## src/rtl/clock_phase_manager.sv

```systemverilog
// rtl/clock_phase_manager.sv - multi-phase one-hot timing generator with programmable per-phase dwell
// Single-clock phase enables; free-run, single-step, clean stop, abort, completed-cycle counter.
module clock_phase_manager #(
    parameter int N_PHASES = 4,
    parameter int DIV_W    = 3,
    parameter int CYC_W    = 16,
    localparam int IDX_W   = $clog2(N_PHASES)
) (
    input  logic                      clock,
    input  logic                      reset,
    input  logic                      enable,
    input  logic                      step_mode,
    input  logic                      step,
    input  logic                      abort,
    input  logic [N_PHASES*DIV_W-1:0] dwell,
    output logic [N_PHASES-1:0]       phase_en,
    output logic [IDX_W-1:0]          phase_idx,
    output logic                      cycle_done,
    output logic [CYC_W-1:0]          cycle_count,
    output logic                      busy
);

    typedef enum logic [1:0] {
        S_IDLE = 2'd0,
        S_RUN  = 2'd1,
        S_STEP = 2'd2
    } state_t;

    state_t                      state_q, state_d;
    logic [IDX_W-1:0]            phase_q, phase_d;
    logic [DIV_W-1:0]            cnt_q, cnt_d;
    logic [N_PHASES*DIV_W-1:0]   shadow_q, shadow_d;
    logic [N_PHASES-1:0]         phase_en_q, phase_en_d;
    logic                        cycle_done_q, cycle_done_d;
    logic [CYC_W-1:0]            cycle_count_q, cycle_count_d;
    logic [DIV_W-1:0]            cur_dwell;
    logic                        phase_last;
    logic                        cycle_last;

    // Dwell of the active phase, taken from the shadow copy so mid-cycle edits are invisible
    always_comb begin
        cur_dwell = '0;
        for (int k = 0; k < N_PHASES; k++) begin
            if (phase_q == IDX_W'(k)) begin
                cur_dwell = shadow_q[k*DIV_W +: DIV_W];
            end
        end
    end

    assign phase_last = (cnt_q == cur_dwell);
    assign cycle_last = phase_last && (phase_q == IDX_W'(N_PHASES - 1));

    always_comb begin
        state_d       = state_q;
        phase_d       = phase_q;
        cnt_d         = cnt_q;
        shadow_d      = shadow_q;
        phase_en_d    = phase_en_q;
        cycle_done_d  = 1'b0;
        cycle_count_d = cycle_count_q;

        case (state_q)
            S_IDLE: begin
                if (!abort) begin
                    if (!step_mode && enable) begin
                        state_d    = S_RUN;
                        phase_d    = '0;
                        cnt_d      = '0;
                        shadow_d   = dwell;
                        phase_en_d = N_PHASES'(1);
                    end else if (step_mode && step) begin
                        state_d    = S_STEP;
                        phase_d    = '0;
                        cnt_d      = '0;
                        shadow_d   = dwell;
                        phase_en_d = N_PHASES'(1);
                    end
                end
            end
            default: begin
                if (abort) begin
                    state_d    = S_IDLE;
                    phase_d    = '0;
                    cnt_d      = '0;
                    phase_en_d = '0;
                end else if (cycle_last) begin
                    cycle_done_d  = 1'b1;
                    cycle_count_d = cycle_count_q + CYC_W'(1);
                    phase_d       = '0;
                    cnt_d         = '0;
                    if (state_q == S_RUN && enable) begin
                        shadow_d   = dwell;
                        phase_en_d = N_PHASES'(1);
                    end else begin
                        state_d    = S_IDLE;
                        phase_en_d = '0;
                    end
                end else if (phase_last) begin
                    phase_d    = phase_q + IDX_W'(1);
                    cnt_d      = '0;
                    phase_en_d = phase_en_q << 1;
                end else begin
                    cnt_d = cnt_q + DIV_W'(1);
                end
            end
        endcase
    end

    always_ff @(posedge clock or posedge reset) begin
        if (reset) begin
            state_q       <= S_IDLE;
            phase_q       <= '0;
            cnt_q         <= '0;
            shadow_q      <= '0;
            phase_en_q    <= '0;
            cycle_done_q  <= 1'b0;
            cycle_count_q <= '0;
        end else begin
            state_q       <= state_d;
            phase_q       <= phase_d;
            cnt_q         <= cnt_d;
            shadow_q      <= shadow_d;
            phase_en_q    <= phase_en_d;
            cycle_done_q  <= cycle_done_d;
            cycle_count_q <= cycle_count_d;
        end
    end

    assign phase_en    = phase_en_q;
    assign phase_idx   = phase_q;
    assign cycle_done  = cycle_done_q;
    assign cycle_count = cycle_count_q;
    assign busy        = (state_q != S_IDLE);

endmodule

```

## config.mk

```make
export PLATFORM = ihp-sg13g2
export DESIGN_NAME = clock_phase_manager
export DESIGN_NICKNAME = d
export VERILOG_FILES = /design/src/rtl/clock_phase_manager.sv
export SDC_FILE = /design/constraint.sdc
export NUM_CORES = 1
export LEC_CHECK = 0
export BUFFER_PORTS_ARGS = -buffer_cell sg13g2_buf_2
export CORE_MARGIN = 30
export CORE_UTILIZATION = 59
export DETAILED_ROUTE_END_ITERATION = 16
export MAX_ROUTING_LAYER = Metal4
export PLACE_DENSITY = 0.91
export SYNTH_ARGS = -nofsm -noshare
export SYNTH_HDL_FRONTEND = slang
export SYNTH_SLANG_ARGS = --single-unit
```

## constraint.sdc

```tcl
create_clock -name clock -period 4.8 [get_ports clock]
set_input_delay 0.24 -clock clock [delete_from_list [all_inputs] [get_ports clock]]
set_output_delay 0.24 -clock clock [all_outputs]
set_load 0.03 [all_outputs]
```

==> results of run 1 <==
layout by cell type, fill, tap and decap left out, types with 8 or more instances in the layout:
cell type and n:
buf_1 10, buf_2 41, buf_4 9, dfrbpq_1 40, mux2_1 13, nand2_1 12, nand2b_1 8, nand3_1 9
nor2_1 8, xnor2_1 18
report_power, final:
group	switching, W	total [W]	internal (W)
Clock	0.0000678	0.000136	0.0000686
Combinational	0.0000432	0.0000906	0.0000474
Sequential	0.0000168	0.000509	0.000493
Total	0.000128	0.000737	0.000609
flip-flops by register name (all words and copies together) (netlist names):
| register | flops |
|---|---|
| state_q | 2 |
| phase_idx | 2 |
| cycle_count | 16 |
| cnt_q | 3 |
| shadow_q | 12 |
| cycle_done | 1 |
| phase_en | 4 |
kinds of logic (layout without fill, tap and decap cells):
kind of cell / Yosys count / count (layout)
AOI/OAI and AO/OA: 17 / 17
xor gates and xnor gates: 23 / 23
buffers and inverters: 7 / 65
DFF: 40 / 40
muxes: 19 / 19
and+or+nand+nor: 58 / 58
critical path: stages, from the launching register on:
cell,delay (ps)
dfrbpq_1,240
buf_1,200
mux2_1,210
xnor2_1,130
nand3_1,280
or4_1,260
o21ai_1,150
buf_1,270
mux2_1,210
stage by stage:
step | power (W) | setup slack (ps) | cells | cell area [um2]
2_1_floorplan | 0.000580 | 3140 | 164 | 3500
3_3_place_gp | 0.000603 | 2880 | 213 | 3880
3_5_place_dp | 0.000605 | 2760 | 213 | 3880
4_1_cts | 0.000741 | 2750 | 222 | 4010
5_1_grt | 0.000760 | 2620 | 222 | 4010
6_report | 0.000737 | 2740 | 222 | 4010
cell type report:
cell class	count	area, um2
Sequential cell	40	1960
Fill cell	260	1760
Multi-Input combinational cell	117	1440
Timing Repair Buffer	51	445
Clock buffer	9	131
Inverter	5	27.2
worst max-delay path by stage:
stage / slack, ps / to / from
floorplan: 3140 / shadow_q[11] / phase_idx[1]
global placement: 2880 / shadow_q[1] / phase_idx[1]
detailed placement: 2760 / shadow_q[0] / phase_idx[1]
CTS: 2750 / shadow_q[0] / phase_idx[1]
global route: 2620 / shadow_q[1] / phase_idx[1]
finish: 2740 / shadow_q[0] / phase_idx[1]
per-layer routing:
layer   part of all wire, %  wire [um]  up-vias
Metal2                   54       3200      595
Metal1                    -          -      726
Metal3                   46       2730       12
Metal4                 0.72         43        0
Metal5                    0          0        -
==> impl_metrics.py, run 1 <==
metrics = {
    "flow_run": {
        "timing.max_cap.violations": 0,
    },
    "clock_network": {
        "clkSinkCount": 40,
        "cts_tree": "built",
        "clock-root-buffer": "buf_4",
        "cts_buffer_depth": 2,
        "h-tree-depth": 3,
        "cts_buffers": 9,
        "cts_setup_buffers": 0,
        "cts_hold_buf": 0,
        "post_cts_resized": 0,
        "clk_latency_ps": 230,
        "clkTransAtPathRegs_ps": 50,
    },
    "logic_synthesis": {
        "yosysWarnings": 1,
        "syn_nets": 182,
        "synth_comb_area_leader": "simple AND/OR/NAND/NOR gates",
        "synth_compound_area_share_pct": 5.08,
        "yosysSeqAreaShare_pct": 56.0,
        "yosys-top-cells-count": "dfrbpq_1 (40), xnor2_1 (18), mux2_1 (13)",
        "synth_cell_types": 29,
        "synth_largest_area_cell": "dfrbpq_1",
        "synth_area_um2": 3500,
        "synth.area.mux_share_pct": 10.7,
        "synth_area_per_cell_um2": 21.3,
        "synth_most_common_cell": "dfrbpq_1",
        "yosys.area_share.simple_pct": 16.0,
        "synthTopCellsByArea": "dfrbpq_1 (56%), xnor2_1 (7.5%), mux2_1 (6.7%)",
        "synth-xor-area-share_pct": 9.54,
        "ys.flop_type": "dfrbpq_1",
        "syn-instance-count": 164,
        "ys_ff_latch": 40,
        "synth.top_cell.area_share_pct": 56.0,
    },
    "critical_path": {
        "reg2reg_to": "shadow_q[0]",
        "timing.rr.start": "phase_idx[1]",
        "path_max_fanout": 8,
        "critPathLaunchType": "flip-flop",
        "critPathCaptureType": "flip-flop",
        "r2r_slack_ps": 2740,
        "path_class": "reg -> reg",
        "cp.arrival_ps": 2160,
        "cp.required_ps": 4900,
        "reg2regPathDepth": 8,
    },
    "final_layout": {
        "drive_gt1_share_pct": 25.7,
        "fin_util_pct": 69.4,
        "diodes": 0,
        "fin_nets": 242,
        "area_growth_pct": 14.5,
    },
    "grt": {
        "globalRoutemetal2Util_pct": 10.8,
        "antenna_found_initial": 0,
        "busiest_layer": "Metal2",
        "grt.metal4_usage_pct": 0,
        "track_usage_pct": 6.15,
        "grt_pass1_wl_um": 9160,
        "grt_remaining_overflow": 0,
        "grt_max_degree": 9,
        "grt_pass1_vias": 1395,
        "use_metal3_pct": 7.30,
    },
    "drt": {
        "drt_wl_total_um": 5970,
        "ant_nets": 0,
        "drt_iter0_markers": 48,
        "drtPass1Iterations": 4,
        "vias": 1333,
        "drc": 0,
        "routedWlPerCell_um": 26.9,
        "via_per_inst": 6.00,
    },
    "pwr": {
        "ir_drop_mv": 2.07,
        "power.density_nw_per_um2": 184,
        "leakage_nw": 135,
    },
    "placed_design": {
        "gp_congestion": 0.665,
        "dpl.hpwl_um": 4830,
        "portBuffers": 41,
    },
    "min_path": {
        "min_from": "abort",
        "hold_class": "in -> reg",
        "hold_end": "state_q[0]",
        "whs_path_depth": 2,
    },
    "timing": {
        "hold_viol": 0,
        "slew_headroom_pct": 86.7,
        "drv_fanout": 0,
        "finalMaxSlewViolations": 0,
        "layout_min_cycle_time_ps": 2060,
        "holdWs_ps": 197,
        "finalSetupViolations": 0,
        "fin_tns_setup_ps": 0,
        "finalClockSkew_ps": 9.80,
        "post-route-period-util_pct": 42.8,
        "rsz0062_at_grt": "no",
        "tightest_slew_ps": 332,
        "fmax_mhz": 486,
    },
    "floorplanning": {
        "dieArea_um2": 18800,
        "boundaryPins": 42,
        "die_w_um": 137,
        "row_count": 20,
        "start_util_pct": 60.7,
        "die_h_um": 137,
        "taps": 0,
        "core_area_um2": 5770,
    },
    "run_status": {
        "status": "finished clean",
    },
}
(Power assumes the default switching activity.)
==> run 2: changes to the inputs <==
- CORE_UTILIZATION: 59 -> 49
- PLACE_DENSITY: 0.91 -> 0.81
- clock period: 4.8 -> 1.87 ns (I/O delays scaled with it)
==> run 2 against run 1 <==
Effect of this change: clock power grew to 2.6 times the previous value; routed wire length grew 5.7%; final cell count grew 0.90%; register-to-register slack lost 2500 ps; non-clock buffer count grew 2; largest power group unchanged.
==> impl_metrics.py, run 2 (same netlist as run 1, synthesis figures left out) <==
metrics = {
    "drt": {
        "drtPass1Iterations": 4,
        "drt_wl_total_um": 6310,
        "vias": 1311,
        "drt_iter0_markers": 51,
        "drc": 0,
        "via_per_inst": 5.85,
        "ant_nets": 0,
        "routedWlPerCell_um": 28.2,
    },
    "critical_path": {
        "cp.arrival_ps": 1780,
        "critPathCaptureType": "flip-flop",
        "critPathLaunchType": "flip-flop",
        "cp.required_ps": 1980,
        "path_max_fanout": 8,
        "reg2regPathDepth": 7,
        "path_class": "reg -> reg",
    },
    "final_layout": {
        "drive_gt1_share_pct": 25.4,
        "largest_reg_flops": 16,
        "stdcell_count": 224,
        "postLayoutCellArea_um2": 4020,
        "fillCellCount": 384,
        "regArea_um2": 1960,
        "layout_commonest_cell": "buf_2",
        "fin_nets": 244,
        "diodes": 0,
        "layout_common_cells": "buf_2 (41), dfrbpq_1 (40), xnor2_1 (18)",
        "multiInputGateArea_um2": 1440,
        "area_growth_pct": 14.9,
    },
    "floorplanning": {
        "die_w_um": 145,
        "die_h_um": 145,
        "core_area_um2": 6990,
        "start_util_pct": 50.1,
        "row_count": 22,
        "dieArea_um2": 20900,
        "taps": 0,
        "boundaryPins": 42,
    },
    "timing": {
        "finalClockSkew_ps": 2.96,
        "finalMaxSlewViolations": 0,
        "fin_tns_setup_ps": 0,
        "post-route-period-util_pct": 89.3,
        "tightest_slew_ps": 346,
        "layout_min_cycle_time_ps": 1670,
        "rsz0062_at_grt": "no",
        "slew_headroom_pct": 86.2,
        "drv_fanout": 0,
        "fmax_mhz": 599,
        "holdWs_ps": 43.5,
        "hold_viol": 0,
        "finalSetupViolations": 0,
    },
    "placed_design": {
        "dpl.hpwl_um": 5080,
        "placed_cell_area_um2": 3890,
        "place_inst": 215,
        "portBuffers": 41,
        "gp_congestion": 0.642,
    },
    "clock_network": {
        "cts_tree": "built",
        "cts_buffer_depth": 2,
        "cts_hold_buf": 0,
        "clkTransAtPathRegs_ps": 40,
        "h-tree-depth": 3,
        "post_cts_resized": 0,
        "cts_setup_buffers": 0,
        "clk_latency_ps": 220,
        "cts_buffers": 9,
        "clkSinkCount": 40,
        "clock-root-buffer": "buf_4",
    },
    "pwr": {
        "combPwrFrac_pct": 12.6,
        "p_seq_share_pct": 68.9,
        "power.density_nw_per_um2": 472,
        "clkPwrFrac_pct": 18.5,
        "switching_power_w": 0.000336,
        "p_int_w": 0.00156,
        "ir_drop_mv": 4.51,
        "swShare_pct": 17.7,
        "leakage_nw": 203,
    },
    "grt": {
        "grt_pass1_wl_um": 9590,
        "grt_max_degree": 9,
        "grt_remaining_overflow": 0,
        "antenna_found_initial": 0,
        "track_usage_pct": 5.82,
        "grt_pass1_vias": 1441,
    },
    "flow_run": {
        "timing.max_cap.violations": 0,
    },
    "min_path": {
        "hold_class": "in -> reg",
        "whs_path_depth": 2,
    },
    "run_status": {
        "status": "finished clean",
    },
}
## run 2: cell count changes in the layout (fill, tap and decap cells not counted), sizes merged
| cell | before | now |
|---|---|---|
| buf | 60 | 62 |
## run 2: metrics by stage
step / setup slack [ps] / utilization [%] / power, W
after floorplan: 206 / - / 0.00149
after global placement: 321 / 55.7 / 0.00155
after detailed placement: 208 / 55.7 / 0.00156
after CTS: 196 / 57.6 / 0.00191
after global routing: 64.9 / 57.6 / 0.00196
final: 201 / 57.6 / 0.00190
## run 2: worst max-delay path: stages, from the launching register on
cell,delay (ps)
dfrbpq_1,230
mux2_1,200
xnor2_1,140
nand3_1,140
or4_1,220
o21ai_1,150
buf_1,270
mux2_1,200
## run 2: area by class of cell
cell class / count / share of cell area [%]
Multi-Input combinational cell: 117 / 35.9
Sequential cell: 40 / 48.7
Timing Repair Buffer: 53 / 11.4
Clock buffer: 9 / 3.25
Inverter: 5 / 0.677
## run 2: final timing paths
path | from | end | slack, ps
setup / recovery | phase_idx[1] | shadow_q[1] | 200
hold / removal | abort | state_q[1] | 40
setup reg to reg | phase_idx[1] | shadow_q[1] | 200
hold reg to reg | cycle_count[15] | cycle_count[15] | 290
max in group asynchronous | reset | phase_en[0] | 1190
min in group asynchronous | reset | cycle_count[0] | 200
## run 2: power groups by stage
stage	registers, W	logic [W]	clock network [W]
after floorplan	0.00132	0.000169	0
after global placement	0.00132	0.000233	0
after detailed placement	0.00132	0.000240	0
after CTS	0.00131	0.000241	0.000361
after global routing	0.00132	0.000260	0.000385
final	0.00131	0.000239	0.000352
## run 2: layer usage
layer | vias up | GRT usage [%] | share of wire (%) | routed length (um)
Metal3 | 6 | 6.10 | 41 | 2580
Metal2 | 577 | 11.3 | 58 | 3690
Metal5 | - | - | 0 | 0
Metal4 | 0 | 0 | 0.60 | 38
Metal1 | 728 | - | - | -
==> run 3: changes to the inputs <==
- CORE_ASPECT_RATIO: unset -> 0.8
==> run 3 against run 2 <==
Effect of this change: die area increased by 0.30%; fmax fell by 2.0%; count of clock-buffer cells in the layout unchanged; final cell count did not move; first-iteration DRC count shrank 22%; worst setup slack got worse by 34 ps; via count rose by 3.8%.
==> impl_metrics.py, run 3 (same netlist as run 1, synthesis figures left out) <==
metrics = {
    "run_status": {
        "status": "finished clean",
    },
    "floorplanning": {
        "core_area_um2": 6760,
        "start_util_pct": 51.8,
        "die_h_um": 136,
        "boundaryPins": 42,
        "row_count": 19,
        "taps": 0,
        "dieArea_um2": 20900,
        "die_w_um": 154,
    },
    "critical_path": {
        "reg2regPathDepth": 7,
        "critPathLaunchType": "flip-flop",
        "path_max_fanout": 7,
        "path_class": "reg -> reg",
        "r2r_slack_ps": 170,
        "cp.arrival_ps": 1800,
        "critPathCaptureType": "flip-flop",
        "reg2reg_to": "shadow_q[3]",
        "cp.required_ps": 1970,
        "timing.rr.start": "phase_idx[1]",
    },
    "flow_run": {
        "timing.max_cap.violations": 0,
    },
    "timing": {
        "setup_ws_ps": 167,
        "rsz0062_at_grt": "no",
        "finalClockSkew_ps": 3.06,
        "finalSetupViolations": 0,
        "post-route-period-util_pct": 91.1,
        "finalMaxSlewViolations": 0,
        "holdWs_ps": 48.5,
        "fin_tns_setup_ps": 0,
        "hold_viol": 0,
        "slew_headroom_pct": 84.2,
        "tightest_slew_ps": 397,
        "layout_min_cycle_time_ps": 1700,
        "drv_fanout": 0,
        "fmax_mhz": 587,
    },
    "drt": {
        "drt_iter0_markers": 40,
        "via_per_inst": 6.08,
        "ant_nets": 0,
        "routedWlPerCell_um": 27.5,
        "drc": 0,
        "vias": 1361,
        "drtPass1Iterations": 4,
        "drt_wl_total_um": 6150,
    },
    "grt": {
        "antenna_found_initial": 0,
        "grt_pass1_vias": 1457,
        "grt_max_degree": 9,
        "grt_pass1_wl_um": 9340,
        "track_usage_pct": 5.77,
        "grt_remaining_overflow": 0,
    },
    "placed_design": {
        "place_inst": 215,
        "dpl.hpwl_um": 4990,
        "gp_congestion": 0.631,
        "pre_cts_slack_ps": 172,
        "portBuffers": 41,
    },
    "final_layout": {
        "drive_gt1_share_pct": 25.9,
        "layout_common_cells": "buf_2 (42), dfrbpq_1 (40), xnor2_1 (18)",
        "regArea_um2": 1960,
        "stdcell_count": 224,
        "fillCellCount": 354,
        "diodes": 0,
        "multiInputGateArea_um2": 1440,
        "layout_commonest_cell": "buf_2",
        "area_growth_pct": 14.9,
        "fin_nets": 244,
        "largest_reg_flops": 16,
    },
    "min_path": {
        "hold_end": "state_q[0]",
        "hold_class": "in -> reg",
        "whs_path_depth": 2,
        "min_from": "abort",
    },
    "clock_network": {
        "cts_setup_buffers": 0,
        "cts_buffers": 9,
        "cts_buffer_depth": 2,
        "clock-root-buffer": "buf_4",
        "clkTransAtPathRegs_ps": 40,
        "post_cts_resized": 0,
        "clkSinkCount": 40,
        "cts_hold_buf": 0,
        "cts_tree": "built",
        "h-tree-depth": 3,
        "clk_latency_ps": 220,
    },
    "pwr": {
        "combPwrFrac_pct": 12.8,
        "clkPwrFrac_pct": 18.5,
        "p_seq_share_pct": 68.7,
        "p_int_w": 0.00156,
        "leakage_nw": 192,
        "swShare_pct": 17.7,
        "fin_total_pwr_w": 0.00190,
        "power.density_nw_per_um2": 472,
        "switching_power_w": 0.000337,
        "ir_drop_mv": 6.11,
    },
}
run 3: changes by cell type in the layout (fill, tap and decap cells not counted):
cell   previous run  this run
buf_1            12        11
buf_2            41        42
run 3: area by class of cell:
cell class | instances | area share, %
multi-input combinational | 117 | 35.9
clock buffer | 9 | 3.25
inverter | 5 | 0.677
sequential | 40 | 48.7
timing repair buffer | 53 | 11.5
run 3: stage by stage:
| stage | util, % | area [um2] |
|---|---|---|
| global placement | 57.6 | 3890 |
| detailed placement | 57.6 | 3890 |
| CTS | 59.5 | 4020 |
| floorplan | - | 3500 |
| finish | 59.5 | 4020 |
| global route | 59.5 | 4020 |
run 3: how the worst max path moves through the flow:
stage                 startpoint      endpoint  cells after the start
CTS                 phase_idx[1]   shadow_q[4]                      7
floorplan           phase_idx[1]  shadow_q[11]                      8
finish              phase_idx[1]   shadow_q[3]                      7
detailed placement  phase_idx[1]   shadow_q[4]                      7
global route        phase_idx[1]   shadow_q[4]                      7
global placement    phase_idx[1]   shadow_q[4]                      7
run 3: routing by layer:
layer	up-vias	wire length, um	track usage, %	share of wire [%]
Metal1	729	-	-	-
Metal2	615	3350	10.5	54
Metal3	17	2740	6.54	45
Metal4	0	65	0	1.1
Metal5	-	0	-	0
run 3: worst max-delay path: stages (launching register included):
cell and delay (ps):
dfrbpq_1 270, mux2_1 210, xnor2_1 130, nand3_1 130, or4_1 220, o21ai_1 170
buf_2 250, mux2_2 200
run 3: power groups by stage:
stage / Combinational, W / Clock (W) / Sequential, W
after CTS: 0.000245 / 0.000366 / 0.00131
after global placement: 0.000235 / 0 / 0.00132
after global routing: 0.000264 / 0.000392 / 0.00131
final: 0.000243 / 0.000352 / 0.00131
after detailed placement: 0.000244 / 0 / 0.00132
after floorplan: 0.000169 / 0 / 0.00132
